==> config.mk <==
export PLATFORM = asap7
export DESIGN_NAME = vcd_change_capture
export DESIGN_NICKNAME = d
export VERILOG_FILES = /design/src/rtl/vcd_change_capture.sv
export SDC_FILE = /design/constraint.sdc
export NUM_CORES = 1
export LEC_CHECK = 0
export ABC_AREA = 1
export BUFFER_PORTS_ARGS = -buffer_cell BUFx2_ASAP7_75t_R
export CAP_MARGIN = 20
export CORE_UTILIZATION = 50
export CORNER = TC
export DETAILED_ROUTE_END_ITERATION = 7
export GPL_TIMING_DRIVEN = 1
export PLACE_DENSITY = 0.69
export SLEW_MARGIN = 0
export SYNTH_ARGS = -nofsm -noshare
export SYNTH_HDL_FRONTEND = slang
export SYNTH_SLANG_ARGS = --single-unit
==> constraint.sdc <==
# times in ps, capacitances in fF
create_clock -name clk -period 750 [get_ports clk]
set_input_delay 150 -clock clk [delete_from_list [all_inputs] [get_ports clk]]
set_output_delay 150 -clock clk [all_outputs]
set_load 2 [all_outputs]
==> src/rtl/vcd_change_capture.sv <==
// ---------------------------------------------------------------------------
// vcd_change_capture
//   Value-change recorder feeding the VCD dump path. The probe vector is
//   sampled every clock. When capture starts, one full-value record is
//   emitted. After that, one record is emitted per change, plus a snapshot
//   record whenever dump_all is pulsed. Records carry a free-running
//   timestamp and leave through a valid/ready FIFO.
//
//   Ports
//     clk        rising-edge clock
//     rst        asynchronous, active-high reset
//     enable     capture enable (level)
//     probe      signals under observation
//     dump_all   one-cycle request for a full snapshot record
//     clr_ovf    clears the sticky overflow flag
//     out_valid  record available at the FIFO head
//     out_ready  downstream accepts the head record
//     out_time   timestamp of the head record
//     out_value  probe value of the head record
//     out_snap   1 = initial/snapshot record, 0 = change record
//     overflow   sticky: at least one record was dropped
//     level      current FIFO occupancy, 0..DEPTH
// ---------------------------------------------------------------------------
module vcd_change_capture #(
  parameter int WIDTH = 8,
  parameter int TS_W  = 16,
  parameter int DEPTH = 8
) (
  input  logic                     clk,
  input  logic                     rst,
  input  logic                     enable,
  input  logic [WIDTH-1:0]         probe,
  input  logic                     dump_all,
  input  logic                     clr_ovf,
  output logic                     out_valid,
  input  logic                     out_ready,
  output logic [TS_W-1:0]          out_time,
  output logic [WIDTH-1:0]         out_value,
  output logic                     out_snap,
  output logic                     overflow,
  output logic [$clog2(DEPTH):0]   level
);

  localparam int AW = $clog2(DEPTH);
  localparam int LW = AW + 1;

  typedef enum logic [1:0] {S_IDLE, S_PRIME, S_RUN} state_t;

  typedef struct packed {
    logic [TS_W-1:0]  t;
    logic [WIDTH-1:0] v;
    logic             s;
  } rec_t;

  state_t           state, state_nx;
  logic [TS_W-1:0]  ts;
  logic [WIDTH-1:0] last;

  rec_t             mem [DEPTH];
  logic [AW-1:0]    wr_ptr, rd_ptr;
  logic [LW-1:0]    count;

  logic             sample;     // capture is active this cycle: advance ts, update last
  logic             push_req;
  logic             push_snap;
  logic             pop, full, push_ok, drop;
  rec_t             head;

  // ---------------- FSM: state register ----------------
  // NOTE: sequential state uses non-blocking (<=) so every register samples
  // pre-edge values regardless of process ordering.
  always_ff @(posedge clk or posedge rst) begin
    if (rst) state <= S_IDLE;
    else     state <= state_nx;
  end

  // ---------------- FSM: next-state ----------------
  // NOTE: every variable assigned in always_comb gets a default first so no
  // path leaves it unassigned and no latch is inferred.
  always_comb begin
    state_nx = state;
    case (state)
      S_IDLE:  if (enable) state_nx = S_PRIME;
      S_PRIME: state_nx = S_RUN;
      S_RUN:   state_nx = S_RUN;
      default: state_nx = S_IDLE;
    endcase
    // Dropping enable stops capture from any active state.
    if (!enable) state_nx = S_IDLE;
  end

  // ---------------- FSM: outputs (push decision) ----------------
  always_comb begin
    sample    = 1'b0;
    push_req  = 1'b0;
    push_snap = 1'b0;
    case (state)
      S_PRIME: if (enable) begin
        sample    = 1'b1;
        push_req  = 1'b1;
        push_snap = 1'b1;
      end
      S_RUN: if (enable) begin
        sample = 1'b1;
        // A snapshot that coincides with a change already carries the new
        // value, so it absorbs the change record.
        if (dump_all) begin
          push_req  = 1'b1;
          push_snap = 1'b1;
        end else if (probe != last) begin
          push_req  = 1'b1;
        end
      end
      default: ;
    endcase
  end

  // ---------------- timestamp and last-value tracking ----------------
  always_ff @(posedge clk or posedge rst) begin
    if (rst) begin
      ts   <= '0;
      last <= '0;
    end else if (sample) begin
      ts   <= ts + TS_W'(1);
      // Updated even when the record is dropped on a full FIFO, so the
      // next cycle does not emit a duplicate change.
      last <= probe;
    end
  end

  // ---------------- record FIFO ----------------
  assign pop     = out_valid && out_ready;
  assign full    = (count == LW'(DEPTH));
  // When full, a push fits only into the slot freed by a same-cycle pop.
  assign push_ok = push_req && (!full || pop);
  assign drop    = push_req && full && !pop;

  always_ff @(posedge clk or posedge rst) begin
    if (rst) begin
      wr_ptr <= '0;
      rd_ptr <= '0;
      count  <= '0;
    end else begin
      if (push_ok) wr_ptr <= wr_ptr + AW'(1);
      if (pop)     rd_ptr <= rd_ptr + AW'(1);
      count <= count + LW'(push_ok) - LW'(pop);
    end
  end

  // NOTE: the storage array is not reset. Occupancy is tracked by count, and
  // the head fields are masked while the FIFO is empty, so stale contents
  // are never visible.
  always_ff @(posedge clk) begin
    if (push_ok) mem[wr_ptr] <= '{t: ts, v: probe, s: push_snap};
  end

  always_ff @(posedge clk or posedge rst) begin
    if (rst)          overflow <= 1'b0;
    else if (drop)    overflow <= 1'b1;
    else if (clr_ovf) overflow <= 1'b0;
  end

  // ---------------- head outputs (registered state only) ----------------
  assign head      = mem[rd_ptr];
  assign out_valid = (count != '0);
  assign out_time  = out_valid ? head.t : '0;
  assign out_value = out_valid ? head.v : '0;
  assign out_snap  = out_valid ? head.s : 1'b0;
  assign level     = count;

endmodule
# Word level (Yosys, flattened, before mapping)
# Memory sizes are Yosys's and may differ from the RTL's.
# Cells that the tools add are included.
op_classes:
  addsub: 5
  n_eq_ne: 4
  n_mux: 18
  n_reduce_logical: 11
ops:
  columns: ["op", "n"]
  rows:
  - ["16-bit by 1-bit adder with 16-bit output, second input constant", 1]
  - ["16-bit 2-to-1 mux", 1]
  - ["1-bit 2-to-1 mux", 12]
  - ["8-bit 2-to-1 mux", 1]
  - ["8-bit inequality test", 1]
  - ["3-bit by 1-bit adder with 3-bit output, second input constant", 2]
  - ["4-bit by 1-bit adder with 4-bit output", 1]
  - ["4-bit == test, second input constant", 1]
  - ["1-bit logical AND", 4]
  - ["1-bit one-hot mux with 2 select lines", 2]
  - ["2-bit one-hot mux with 2 select lines", 1]
  - ["4-bit nonzero test", 1]
  - ["4-bit by 1-bit subtractor with 4-bit output", 1]
  - ["2-bit by 1-bit == test with 1-bit output, second input constant", 1]
  - ["2-bit == test, second input constant", 1]
  - ["1-bit zero test", 2]
  - ["2-bit zero test", 1]
  - ["2-bit 2-to-1 mux", 1]
  - ["2-bit nonzero test", 1]
  - ["2-bit OR reduction", 1]
  - ["1-bit logical OR", 1]
totals:
  regBits: 37
  ramBits: 200
  in_bits: 14
  out_inout_bits: 31
  wordCells: 46
  mem_count: 1
mem_list:
  columns: ["memory", "depth", "word_bits", "rd", "rd_clocked_by_memory_dff", "write_ports", "line_no", "source"]
  rows:
  - ["mem", 8, 25, 1, 0, 1, "59", "rec_t mem [DEPTH];"]

# Longest topological paths before layout
# Gate-level depths: netlist of run 1.
logic_depth:
  word_depth: 8
  mapped_depth: 13
  depth_no_buf: 12

# Least setup slack after synthesis of run 1
# No wires, ideal clock.
synth_path:
  path_kind: "input -> register"
  from: "in probe[3]"
  to: "mem mem[2][9] (netlist name)"
  setup_ps: 21.2
  arrival_time_ps: 406.6
  required_ps: 728.8
  slack_ps: 322.1
  stages: 13
  path_cell_list: "BUFx6f > XNOR2x1 > NOR2x1 > NAND2x1 > NOR2x1 > AOI21x1 > NAND2x2 > NOR2x1 > AND3x1 > BUFx3 > BUFx6f > NAND2x1 > OAI21x1"
synth_via:
  elab_chain_len: 8
synth_rtl:
  columns: ["element", "line_no", "source"]
  rows:
  - ["start, declared", "32", "input logic [WIDTH-1:0] probe,"]
  - ["8-bit inequality test", "110", "end else if (probe != last) begin"]
  - ["1-bit 2-to-1 mux", "110", null]
  - ["1-bit 2-to-1 mux", "107", "if (dump_all) begin"]
  - ["1-bit 2-to-1 mux", "103", "S_RUN: if (enable) begin"]
  - ["1-bit one-hot mux with 2 select lines", "97", "case (state)"]
  - ["1-bit logical AND", "135", "assign push_ok = push_req && (!full || pop);"]
  - ["1-bit 2-to-1 mux", "154", "if (push_ok) mem[wr_ptr] <= '{t: ts, v: probe, s: push_snap};"]
  - ["1-bit 2-to-1 mux (implied by the code)", "154", null]
  - ["end, declared", "59", null]
# Every way passes these cells.

# Worst setup path after layout of run 1
layout_path:
  from: "reg count[1], in the netlist level[1]"
  to: "out out_time[3]"
layout_via:
  elab_chain_len: 2
layout_rtl:
  columns: ["element", "line_no", "source"]
  rows:
  - ["start, declared", "61", "logic [LW-1:0] count;"]
  - ["start signal, assigned", "146", "count <= count + LW'(push_ok) - LW'(pop);"]
  - ["4-bit nonzero test", "165", "assign out_valid = (count != '0);"]
  - ["16-bit 2-to-1 mux", "166", "assign out_time = out_valid ? head.t : '0;"]
  - ["end, declared", "37", "output logic [TS_W-1:0] out_time,"]
# Every way passes these cells.

==> run summary, run 1 <==
RUN STATUS
-----------------------------------------------------------------------------------------------------
Outcome                                                                                     completed

CLOCK TREE
-----------------------------------------------------------------------------------------------------
Worst-path clk slew                                                                             15 ps
CTS root buf                                                                             BUFx4_ASAP7_75t_R
Post-CTS Resized                                                                                    0
Clock buffer count from CTS                                                                        29
H-tree level count                                                                                  1
CTS Buffer Depth                                                                                    3
CTS tree                                                                                        built
Post CTS Setup Buffer Count                                                                         0
Clock latency of the later-clocked register in the worst-skew pair                             102 ps
Hold-fix buffer count after cts                                                                     0
Num Clock Sinks                                                                                   237

LOGIC SYNTHESIS
-----------------------------------------------------------------------------------------------------
Synthesized-area fraction occupied by xor and xnor cells                                       0.0277
Syn Inst Count                                                                                   1181
Average footprint of a synthesized cell                                                     0.139 um2
Post-synthesis share of cell area spent on and, or, nand and nor gates                          0.148
Post-synthesis instance area                                                                  164 um2
Post-synthesis share of cell area spent on full adders, half adders and majority gates        0.00125
Largest family of logic cells by synthesized area                                        compound AO/OA/AOI/OAI gates
Proportion of synthesized chip area in sequential cells                                         0.441
Compound-cell area share of the yosys netlist                                                   0.310
Total of flip-flops plus latches after synthesis                                                  237
Yosys synthesis warning count                                                                       1
Number of distinct standard cells referenced by the synthesized netlist                            29

ROUTING
-----------------------------------------------------------------------------------------------------
Routed wire length                                                                            3080 um
Average via count per standard cell                                                              7.45
Post-detailed-route DRC marker count                                                                0
Routed M3 length                                                                              1540 um
M2 Routed Length                                                                              1230 um
Initial DRC Count                                                                                 183
DRT Pass-1 Iters                                                                                    3
Vias after detailed routing                                                                     10200
DRT antenna net count                                                                               0
Routed len/inst                                                                               2.26 um
M4 layer wire length in the routed design                                                      248 um

DIE
-----------------------------------------------------------------------------------------------------
Count of boundary I/O pins                                                                         45
DIE HEIGHT                                                                                    20.1 um
Core area                                                                                     321 um2
X dimension of the die                                                                        20.1 um
Row count                                                                                          66
Initial core utilization                                                                        0.510
Die area                                                                                      404 um2

LAYOUT
-----------------------------------------------------------------------------------------------------
Fill cell total of the finished layout                                                           1687
Fin util                                                                                        0.538
Area growth from synthesis to layout                                                            5.54%
Fraction of final layout cells sized beyond drive strength 1                                    0.131
Nets                                                                                             1225
Number of diodes                                                                                    0

STA
-----------------------------------------------------------------------------------------------------
Total of endpoints with negative setup slack in the final report                                    0
Slew @ Worst Pin                                                                               256 ps
Fmax                                                                                         1670 MHz
Final worst-path setup slack                                                                   151 ps
Final worst path period share                                                                   0.798
Number of max-slew violations in the final report                                                   0
Max-Slew Margin vs Limit                                                                        0.200
Number of hold violations in the final report                                                       0
RSZ-0062 raised after global routing                                                            false
Min Tclk post-route                                                                            599 ps
Setup TNS                                                                                        0 ps
Clock skew after layout                                                                       8.11 ps

GRT
-----------------------------------------------------------------------------------------------------
Vias in the first global route                                                                   9325
Pin count of the biggest net entering global routing                                              101
Global-route wire length before repair                                                        4850 um
Total global-route track usage                                                                 0.0920
Total congestion overflow                                                                           0

SETUP PATH
-----------------------------------------------------------------------------------------------------
Critical path capture point type                                                         primary output
Kind of critical path                                                                         reg2out
Arr. time, crit path                                                                           449 ps
Maximum fanout along the worst path                                                                17
CP Launch Type                                                                              flip-flop
Startpoint of the lowest-slack register-to-register path                                 level[1]$_DFF_PP0_
Required @ worst endpoint                                                                      600 ps
Startpoint of the worst setup timing path                                                level[1]$_DFF_PP0_

PLACED DESIGN
-----------------------------------------------------------------------------------------------------
DP Wirelength                                                                                 1860 um
Post-Place Worst Slack                                                                         183 ps
Final RePlAce weighted congestion                                                               0.526
Port bufs                                                                                          44

PWR
-----------------------------------------------------------------------------------------------------
Worst IR Drop VDD                                                                             3.22 mV
Areal power density over the cells                                                       11300 nW/um2
Total leakage power                                                                            138 nW

HOLD PATH
-----------------------------------------------------------------------------------------------------
Type of the worst min-delay path                                                              reg2reg
Startpoint of the most critical hold path                                                mem[4][22]$_DFFE_PP_

JOB
-----------------------------------------------------------------------------------------------------
Max-cap violations                                                                                  0

[routing by layer]
layer  global-route usage  up-vias  part of all wire
M1                      -     3960                 -
M2                  0.219     5736              0.40
M3                  0.193      419              0.50
M4                 0.0194       57             0.080
M5                 0.0141        0             0.021
M6                      0        0                 0
M7                      0        -                 0
[worst max-delay path, cell delays in order, from the launching register on]
cell and delay [ps]:
DFFASRHQNx1_ASAP7_75t_R 82, AND2x2_ASAP7_75t_R 38, AND3x1_ASAP7_75t_R 90, BUFx3_ASAP7_75t_R 75, AOI21x1_ASAP7_75t_R 25, BUFx2_ASAP7_75t_R 28
[power breakdown]
part | internal (mW) | total, mW | switching, mW
registers | 0.703 | 0.845 | 0.142
clock network | 0.192 | 0.328 | 0.136
logic | 0.382 | 0.789 | 0.406
[logic make-up (layout without fill, tap and decap cells)]
kind of cell / Yosys count / after routing
AOI/OAI and AO/OA: 500 / 500
and+or+nand+nor: 269 / 269
DFF: 237 / 237
buffers and inverters: 145 / 161
xor gates and xnor gates: 28 / 28
adders and majority gates: 1 / 1
other: 1 / 37
[state kept, by name (all words and copies together) (netlist names)]
signal,count
level,4
state,2
last,8
rd_ptr,3
wr_ptr,3
overflow,1
ts,16
mem,200
[path summary, 6_finish.rpt]
kind / slack [ps] / cells past startpoint / to
worst min register to register: 51 / 1 / mem[4][22]$_DFFE_PP_
worst max-delay path: 151 / 5 / out_time[3]
max in group asynchronous: 624 / 3 / ts[12]$_DFFE_PP0P_
worst min-delay path: 51 / 1 / mem[4][22]$_DFFE_PP_
worst max register to register: 306 / 9 / level[1]$_DFF_PP0_
min in group asynchronous: 86 / 3 / level[1]$_DFF_PP0_
[placed cells by master (no fill, tap or decap), drive strengths merged, types with 4 or more instances in the layout]
cell       synthesis  routed
DFFASRHQN         37      37
TIEHI              1      37
AOI21             31      31
INV               42      44
OAI21            205     205
XOR2              24      24
NAND2            212     212
DFFHQN           200     200
NOR2              29      29
AO21             260     260
AND3              12      12
AND2               5       5
BUF              103     117
XNOR2              4       4
NAND3              4       4
[final cells by class]
cell class,instances,area [um2],area share
clock buffers,52,7.77,0.0449
flip-flops and latches,237,72.3,0.418
tie cells,37,1.62,0.00935
multi-input cells,798,79.8,0.461
inverters,42,1.92,0.0111
well taps,132,3.85,0.0222
clock inverters,2,0.190,0.00110
repair buffers,65,5.51,0.0319
[cell usage after synthesis, drive strengths merged]
master,instances,share of area
AO21,260,0.14
NAND2,212,0.11
OAI21,205,0.15
DFFHQN,200,0.36
BUF,103,0.060
INV,42,0.011
DFFASRHQN,37,0.086
AOI21,31,0.022
NOR2,29,0.017
XOR2,24,0.023
AND3,12,0.0064
AND2,5,0.0027
NAND3,4,0.0039
XNOR2,4,0.0042
AND4,2,0.0012
NOR3,2,0.0020
OA21,2,0.0012
OAI22,2,0.0018
OR3,2,0.0011
FA,1,0.0012
OR4,1,0.00062
TIEHI,1,0.00027
[stage by stage]
| stage | power [mW] | hold slack, ps | cells | cell area (um2) |
|---|---|---|---|---|
| after floorplan | 1.53 | 49.4 | 1217 | 166 |
| after global placement | 1.65 | 50.6 | 1311 | 165 |
| after detailed placement | 1.65 | 51.2 | 1311 | 165 |
| after CTS | 1.97 | 51.3 | 1365 | 173 |
| after global routing | 2.03 | 48.4 | 1365 | 173 |
| final | 1.96 | 50.9 | 1365 | 173 |
(Power assumes the default switching activity.)
==> run 2, diff against run 1 <==
- clock period: 750 -> 570 ps (I/O delays scaled with it)
==> run 2 against run 1 <==
Clock-buffer cell count is 4 lower. Global-route usage about the same. Worst setup slack worse by 110 ps. Clock skew is 0.56 ps higher. Non-clock buffer count up 2. Sequential share of layout area is 0.32 points higher. Register-to-register slack worse by 180 ps. Combinational power rose by 32%.
==> run summary, run 2 (synthesized netlist as in run 1, its figures left out) <==
DIE
-----------------------------------------------------------------------------------
Die area                                                                    404 um2   unchanged
Count of boundary I/O pins                                                       45   unchanged
Core area                                                                   321 um2   unchanged
Row count                                                                        66   unchanged
Initial core utilization                                                      0.510   unchanged
X dimension of the die                                                      20.1 um   unchanged
DIE HEIGHT                                                                  20.1 um   unchanged

PLACED DESIGN
-----------------------------------------------------------------------------------
Final RePlAce weighted congestion                                             0.543   +3.2%
Post-Place Worst Slack                                                      98.7 ps   -84.6 ps
Placed insts                                                                   1313   +0.15%
Placement Cell Area                                                         165 um2   about the same
Port bufs                                                                        44   unchanged
DP Wirelength                                                               1850 um   -0.71%

LAYOUT
-----------------------------------------------------------------------------------
Fraction of final layout cells sized beyond drive strength 1                  0.128   -0.00283
Fin util                                                                      0.534   -0.00404
Biggest regs                                                           mem: 200 flops, ts: 16 flops, last: 8 flops
Number of diodes                                                                  0   unchanged
Fill cell total of the finished layout                                         1661   -1.5%
Most common cell after layout, fill and taps aside                     AO21x1_ASAP7_75t_R
Area growth from synthesis to layout                                          4.75%
Register containing the most flip-flops in the final layout                     mem
Final std cell area, no fill                                                172 um2   -0.75%
Number of flip-flops in the largest register                                    200   unchanged
Most used cells in the layout excluding fill and tap cells             AO21x1_ASAP7_75t_R (260), NAND2x1_ASAP7_75t_R (210), OAI21x1_ASAP7_75t_R (205), DFFHQNx1_ASAP7_75t_R (200), BUFx2_ASAP7_75t_R (56)
Count of placed standard cells in the final layout, fillers left out           1361   -0.29%
Nets                                                                           1227   +0.16%

GRT
-----------------------------------------------------------------------------------
Vias in the first global route                                                 9293   -0.34%
Total congestion overflow                                                         0   unchanged
Total global-route track usage                                               0.0920   about the same
Global-route wire length before repair                                      4860 um   +0.14%
Pin count of the biggest net entering global routing                            101   unchanged

STA
-----------------------------------------------------------------------------------
Final worst-path setup slack                                                45.0 ps   -106 ps
Final worst path period share                                                 0.921
Max-Slew Margin vs Limit                                                      0.277   +0.0768
RSZ-0062 raised after global routing                                          false
Clock skew after layout                                                     8.67 ps   +0.557 ps
Number of hold violations in the final report                                     0   unchanged
Fmax                                                                       1900 MHz
Setup TNS                                                                      0 ps   unchanged
Final worst hold slack                                                      23.7 ps   -27.2 ps
Total of endpoints with negative setup slack in the final report                  0   unchanged
Number of max-slew violations in the final report                                 0   unchanged
Min Tclk post-route                                                          525 ps
Slew @ Worst Pin                                                             231 ps   -24.6 ps

CLOCK TREE
-----------------------------------------------------------------------------------
Worst-path clk slew                                                           15 ps   about the same
Post CTS Setup Buffer Count                                                       0   unchanged
Clock buffer count from CTS                                                      29   unchanged
Num Clock Sinks                                                                 237   unchanged
CTS root buf                                                           BUFx4_ASAP7_75t_R
H-tree level count                                                                1   unchanged
CTS tree                                                                      built
Clock latency of the later-clocked register in the worst-skew pair           100 ps   -2 ps
CTS Buffer Depth                                                                  3   unchanged
Hold-fix buffer count after cts                                                   0   unchanged
Post-CTS Resized                                                                  0   unchanged

ROUTING
-----------------------------------------------------------------------------------
Post-detailed-route DRC marker count                                              0   unchanged
Routed wire length                                                          3030 um   -1.7%
Average via count per standard cell                                            7.39   -0.83%
DRT Pass-1 Iters                                                                  4   +1
Vias after detailed routing                                                   10100   -1.1%
DRT antenna net count                                                             0   unchanged
Initial DRC Count                                                               200   +9.3%
Routed len/inst                                                             2.23 um   -1.4%

SETUP PATH
-----------------------------------------------------------------------------------
Delay of the slowest cell on the worst path                                   68 ps   -22 ps
CP Launch Type                                                            flip-flop
Maximum fanout along the worst path                                              26   +9
Library cell appearing most often on the critical path                 BUFx3_ASAP7_75t_R
Kind of critical path                                                       reg2out
Required @ worst endpoint                                                    456 ps   -144 ps
Critical path capture point type                                       primary output
Critical path cell sequence                                            BUFx3 > INVx1 > BUFx3 > AO21x1 > AOI21x1 > BUFx2
Slowest stage cell on the critical path                                INVx1_ASAP7_75t_R
Arr. time, crit path                                                         411 ps   -38 ps

PWR
-----------------------------------------------------------------------------------
Power consumption                                                           2.53 mW   +29%
Total leakage power                                                          136 nW   -1.6%
Worst IR Drop VDD                                                           4.62 mV   +44%
Areal power density over the cells                                     14700 nW/um2   +30%

RUN STATUS
-----------------------------------------------------------------------------------
Outcome                                                                   completed

HOLD PATH
-----------------------------------------------------------------------------------
Type of the worst min-delay path                                             in2reg

JOB
-----------------------------------------------------------------------------------
Max-cap violations                                                                0   unchanged

-- run 2: cell count changes in the layout (fill, tap and decap cells not counted), sizes merged --
| cell | change |
|---|---|
| BUF | -2 |
| INV | -2 |
-- run 2: final timing paths --
path	cells past startpoint	to	slack, ps	startpoint
min in group asynchronous	3	level[1]$_DFF_PP0_	52	rst
hold / removal	2	overflow$_DFFE_PP0P_	24	clr_ovf
max in group asynchronous	3	ts[13]$_DFFE_PP0P_	478	rst
hold reg to reg	1	mem[6][0]$_DFFE_PP_	51	mem[6][0]$_DFFE_PP_
setup / recovery	6	out_time[3]	45	rd_ptr[2]$_DFFE_PP0P_
setup reg to reg	10	level[1]$_DFF_PP0_	130	level[1]$_DFF_PP0_
-- run 2: area by class of cell --
cell class	instances	area, um2	share of cell area
repair buffers	67	5.63	0.0328
clock buffers	48	6.55	0.0381
flip-flops and latches	237	72.3	0.421
tie cells	37	1.62	0.00942
inverters	42	1.92	0.0112
multi-input cells	798	79.8	0.465
well taps	132	3.85	0.0224
-- run 2: worst max-delay path, delay by kind of cell (launching register included) --
kind                   cells  cell delay (ps)
AOI/OAI and AO/OA          2               47
buffers and inverters      4              201
DFF                        1               54
-- run 2: power by group --
group	total, mW	switching, mW	internal [mW]
combinational	1.04	0.537	0.504
sequential	1.11	0.186	0.925
clock	0.374	0.169	0.205
-- run 2: layer usage --
layer	vias to the layer above	GRT usage	routed length, um
M6	0	0	0
M2	5604	0.228	1220
M3	440	0.188	1480
M5	0	0.0125	56
M7	-	0	0
M1	3960	-	-
M4	54	0.0180	275
==> run 3, diff against run 2 <==
- ABC_AREA: 1 -> 0
==> run 3 against run 2 <==
Clock power is 5.3% higher. Die area is 1.3% higher. Power is 7.2% higher. Hold slack better by 15 ps. Clock skew is 0.34 ps lower. First-iteration DRC count is 42% higher. Non-clock buffer count is 4 higher. Sequential cell count stayed put. Via count is 10% higher. Design area is 2.3% higher. Highest routed layer unchanged.
==> run summary, run 3 <==
RUN STATUS
-----------------------------------------------------------------------------------------------------
Outcome                                                                                     completed

LOGIC SYNTHESIS
-----------------------------------------------------------------------------------------------------
Total of flip-flops plus latches after synthesis                                                  237   unchanged
Share of Yosys cell area claimed by the top area cell type                                      0.351   -0.00514
Top flip-flop cell by instance count after synthesis                                     DFFHQNx1_ASAP7_75t_R
Average footprint of a synthesized cell                                                     0.132 um2   -4.9%
Compound-cell area share of the yosys netlist                                                   0.242   -0.0676
Synthesized-area fraction occupied by xor and xnor cells                                       0.0302   +0.00249
Syn Inst Count                                                                                   1260   +6.7%
Cells taking the most area after synthesis                                               DFFHQNx1_ASAP7_75t_R (35%), NAND2x1_ASAP7_75t_R (9.5%), DFFASRHQNx1_ASAP7_75t_R (8.4%)
Post-synthesis share of cell area spent on and, or, nand and nor gates                          0.206   +0.0575
Post-synth top area cell                                                                 DFFHQNx1_ASAP7_75t_R
Proportion of synthesized chip area in sequential cells                                         0.435   -0.00638
Number of distinct standard cells referenced by the synthesized netlist                            32   +10%
Post-synthesis instance area                                                                  166 um2   +1.5%
Yosys synthesis warning count                                                                       1   unchanged
Asr flop ratio synth                                                                            0.156   unchanged
Post-synthesis share of cell area spent on full adders, half adders and majority gates        0.00123   -0.0000180
Leading cell types by count after synthesis                                              DFFHQNx1_ASAP7_75t_R (200), NAND2x1_ASAP7_75t_R (180), INVx1_ASAP7_75t_R (120), OA21x2_ASAP7_75t_R (120), AND3x1_ASAP7_75t_R (108)
Largest family of logic cells by synthesized area                                        compound AO/OA/AOI/OAI gates
Most frequent cell after synthesis                                                       DFFHQNx1_ASAP7_75t_R

CLOCK TREE
-----------------------------------------------------------------------------------------------------
CTS root buf                                                                             BUFx4_ASAP7_75t_R
Clock latency of the later-clocked register in the worst-skew pair                             101 ps   about the same
Worst-path clk slew                                                                             16 ps   about the same
H-tree level count                                                                                  1   unchanged
Clock buffer count from CTS                                                                        28   -3.4%
Hold-fix buffer count after cts                                                                     0   unchanged
CTS Buffer Depth                                                                                    3   unchanged
Num Clock Sinks                                                                                   237   unchanged
Post-CTS Resized                                                                                    0   unchanged
Post CTS Setup Buffer Count                                                                         0   unchanged
CTS tree                                                                                        built

SETUP PATH
-----------------------------------------------------------------------------------------------------
Critical path cell sequence                                                              BUFx10 > OA211x2 > OR3x1 > OA211x2 > BUFx2
Delay of the slowest cell on the worst path                                                     68 ps   about the same
Kind of critical path                                                                         reg2out
CP Launch Type                                                                              flip-flop
Startpoint of the lowest-slack register-to-register path                                 state[1]$_DFF_PP0_
Register-to-register setup slack                                                               127 ps   -4 ps
Crit path max-delay family                                                               compound AO/OA/AOI/OAI gates
Critical path capture point type                                                         primary output
Depth of the worst register-to-register path                                                        8   -2
Worst Path Buf+Inv                                                                                  2   -2
Slowest stage cell on the critical path                                                  OA211x2_ASAP7_75t_R
Reg2reg end                                                                              mem[5][19]$_DFFE_PP_
Library cell appearing most often on the critical path                                   OA211x2_ASAP7_75t_R
Required @ worst endpoint                                                                      456 ps   about the same
Arr. time, crit path                                                                           427 ps   +16 ps
Maximum fanout along the worst path                                                               172   +560%

STA
-----------------------------------------------------------------------------------------------------
RSZ-0062 raised after global routing                                                            false
Final worst hold slack                                                                        38.8 ps   +15.1 ps
Min Tclk post-route                                                                            541 ps   +15.9 ps
Max-Slew Margin vs Limit                                                                        0.347   +0.0704
Total of endpoints with negative setup slack in the final report                                    0   unchanged
Number of hold violations in the final report                                                       0   unchanged
Slew @ Worst Pin                                                                               209 ps   -22.5 ps
Clock skew after layout                                                                       8.33 ps   -0.337 ps
Final worst path period share                                                                   0.949   +0.0280
Number of max-slew violations in the final report                                                   0   unchanged
Setup TNS                                                                                        0 ps   unchanged
Fmax                                                                                         1850 MHz   -2.9%

DIE
-----------------------------------------------------------------------------------------------------
Count of boundary I/O pins                                                                         45   unchanged
Row count                                                                                          67   +1.5%
Initial core utilization                                                                        0.505   -0.00478
Core area                                                                                     329 um2   +2.4%
X dimension of the die                                                                        20.2 um   +0.66%
DIE HEIGHT                                                                                    20.2 um   +0.66%
Die area                                                                                      410 um2   +1.3%

LAYOUT
-----------------------------------------------------------------------------------------------------
Most used cells in the layout excluding fill and tap cells                               DFFHQNx1_ASAP7_75t_R (200), NAND2x1_ASAP7_75t_R (180), INVx1_ASAP7_75t_R (120), OA21x2_ASAP7_75t_R (120), AND3x1_ASAP7_75t_R (108)
Most common cell after layout, fill and taps aside                                       DFFHQNx1_ASAP7_75t_R
Fill cell total of the finished layout                                                           1698   +2.2%
Number of diodes                                                                                    0   unchanged
Biggest regs                                                                             mem: 200 flops, ts: 16 flops, last: 8 flops
Area growth from synthesis to layout                                                            5.57%
Fraction of final layout cells sized beyond drive strength 1                                    0.299   +0.171
Multi-input gate area in the final layout                                                    79.7 um2   -0.11%
Register containing the most flip-flops in the final layout                                       mem
Number of flip-flops in the largest register                                                      200   unchanged
Area taken by flip-flops and latches                                                         72.3 um2   unchanged
Fin util                                                                                        0.533   -0.000879
Final std cell area, no fill                                                                  176 um2   +2.3%
Nets                                                                                             1301   +6.0%

GRT
-----------------------------------------------------------------------------------------------------
Vias in the first global route                                                                   9798   +5.4%
Pin count of the biggest net entering global routing                                              173   +71%
Total congestion overflow                                                                           0   unchanged
Global-route wire length before repair                                                        5220 um   +7.4%
Total global-route track usage                                                                 0.0988   +0.00679

HOLD PATH
-----------------------------------------------------------------------------------------------------
Startpoint of the most critical hold path                                                     clr_ovf
Hold EP                                                                                  overflow$_DFFE_PP0P_
Type of the worst min-delay path                                                               in2reg
Worst hold path cell count                                                                          3   +1

JOB
-----------------------------------------------------------------------------------------------------
Max-cap violations                                                                                  0   unchanged

ROUTING
-----------------------------------------------------------------------------------------------------
DRT Pass-1 Iters                                                                                    4   unchanged
Post-detailed-route DRC marker count                                                                0   unchanged
M4 layer wire length in the routed design                                                      300 um   +9.1%
Average via count per standard cell                                                              7.72   +4.4%
Routed wire length                                                                            3380 um   +12%
Highest layer used for signal routing                                                              M5
DRT antenna net count                                                                               0   unchanged
Routed M3 length                                                                              1610 um   +8.5%
Routed len/inst                                                                               2.35 um   +5.7%
Vias after detailed routing                                                                     11100   +10%
M2 Routed Length                                                                              1410 um   +16%
Initial DRC Count                                                                                 284   +42%

PLACED DESIGN
-----------------------------------------------------------------------------------------------------
Final RePlAce weighted congestion                                                               0.548   +0.94%
Port bufs                                                                                          44   unchanged
Placement Cell Area                                                                           169 um2   +2.1%
DP Wirelength                                                                                 2030 um   +10%

PWR
-----------------------------------------------------------------------------------------------------
Power consumption                                                                             2.71 mW   +7.2%
Worst IR Drop VDD                                                                             5.96 mV   +29%
Areal power density over the cells                                                       15400 nW/um2   +4.8%
Total leakage power                                                                            139 nW   +2.6%

-- run 3: changes by cell type after synthesis, sizes merged, moves of 17 or more --
cell	delta
AOI21	+49
AO21	-193
XNOR2	+17
INV	+79
AND3	+96
OA21	+118
OAI21	-200
OA211	+100
NAND2	-25
OR3	+44
-- run 3: worst max-delay path by stage --
stage                                startpoint              endpoint  cells after the start  slack, ps
after floorplan                        probe[4]    level[2]$_DFF_PP0_                     11        101
after global placement                 probe[1]  mem[7][12]$_DFFE_PP_                      8         91
after detailed placement               probe[1]  mem[7][12]$_DFFE_PP_                      8         90
after CTS                    level[1]$_DFF_PP0_           out_time[8]                      5         33
after global routing         level[1]$_DFF_PP0_           out_time[8]                      5         20
final                     rd_ptr[0]$_DFFE_PP0P_          out_time[15]                      5         29
-- run 3: area by class of cell --
type | instances | share of cell area
Sequential cell | 237 | 0.412
Timing Repair Buffer | 71 | 0.0330
Inverter | 121 | 0.0302
Multi-Input combinational cell | 790 | 0.454
Clock buffer | 47 | 0.0393
Tap cell | 134 | 0.0223
Tie cell | 37 | 0.00922
-- run 3: tightest hold or removal path: stages --
cell                delay (ps)
BUFx2_ASAP7_75t_R           13
INVx1_ASAP7_75t_R            5
AO22x1_ASAP7_75t_R          19
-- run 3: layer usage --
metal / track usage / vias to the layer above
M6: 0 / 0
M3: 0.192 / 555
M2: 0.255 / 6222
M7: 0 / -
M4: 0.0175 / 78
M1: - / 4233
M5: 0.0166 / 0
-- run 3: report_power, final --
group | internal (mW) | switching [mW] | total (mW)
Clock | 0.223 | 0.171 | 0.394
Sequential | 0.912 | 0.190 | 1.10
Combinational | 0.638 | 0.574 | 1.21
-- run 3: kinds of logic (layout without fill, tap and decap cells) --
kind of cell,Yosys count,count (layout)
simple gates,383,383
compound gates,375,375
flops,237,237
buf+inv,232,239
xor+xnor,31,31
fa+ha+maj,1,1
other cells,1,37
-- run 3: through the flow --
stage                     worst slack (ps)  std cells
after CTS                             33.1       1437
final                                 29.1       1437
after floorplan                        101       1296
after global routing                  19.8       1437
after global placement                91.3       1390
after detailed placement              90.4       1390
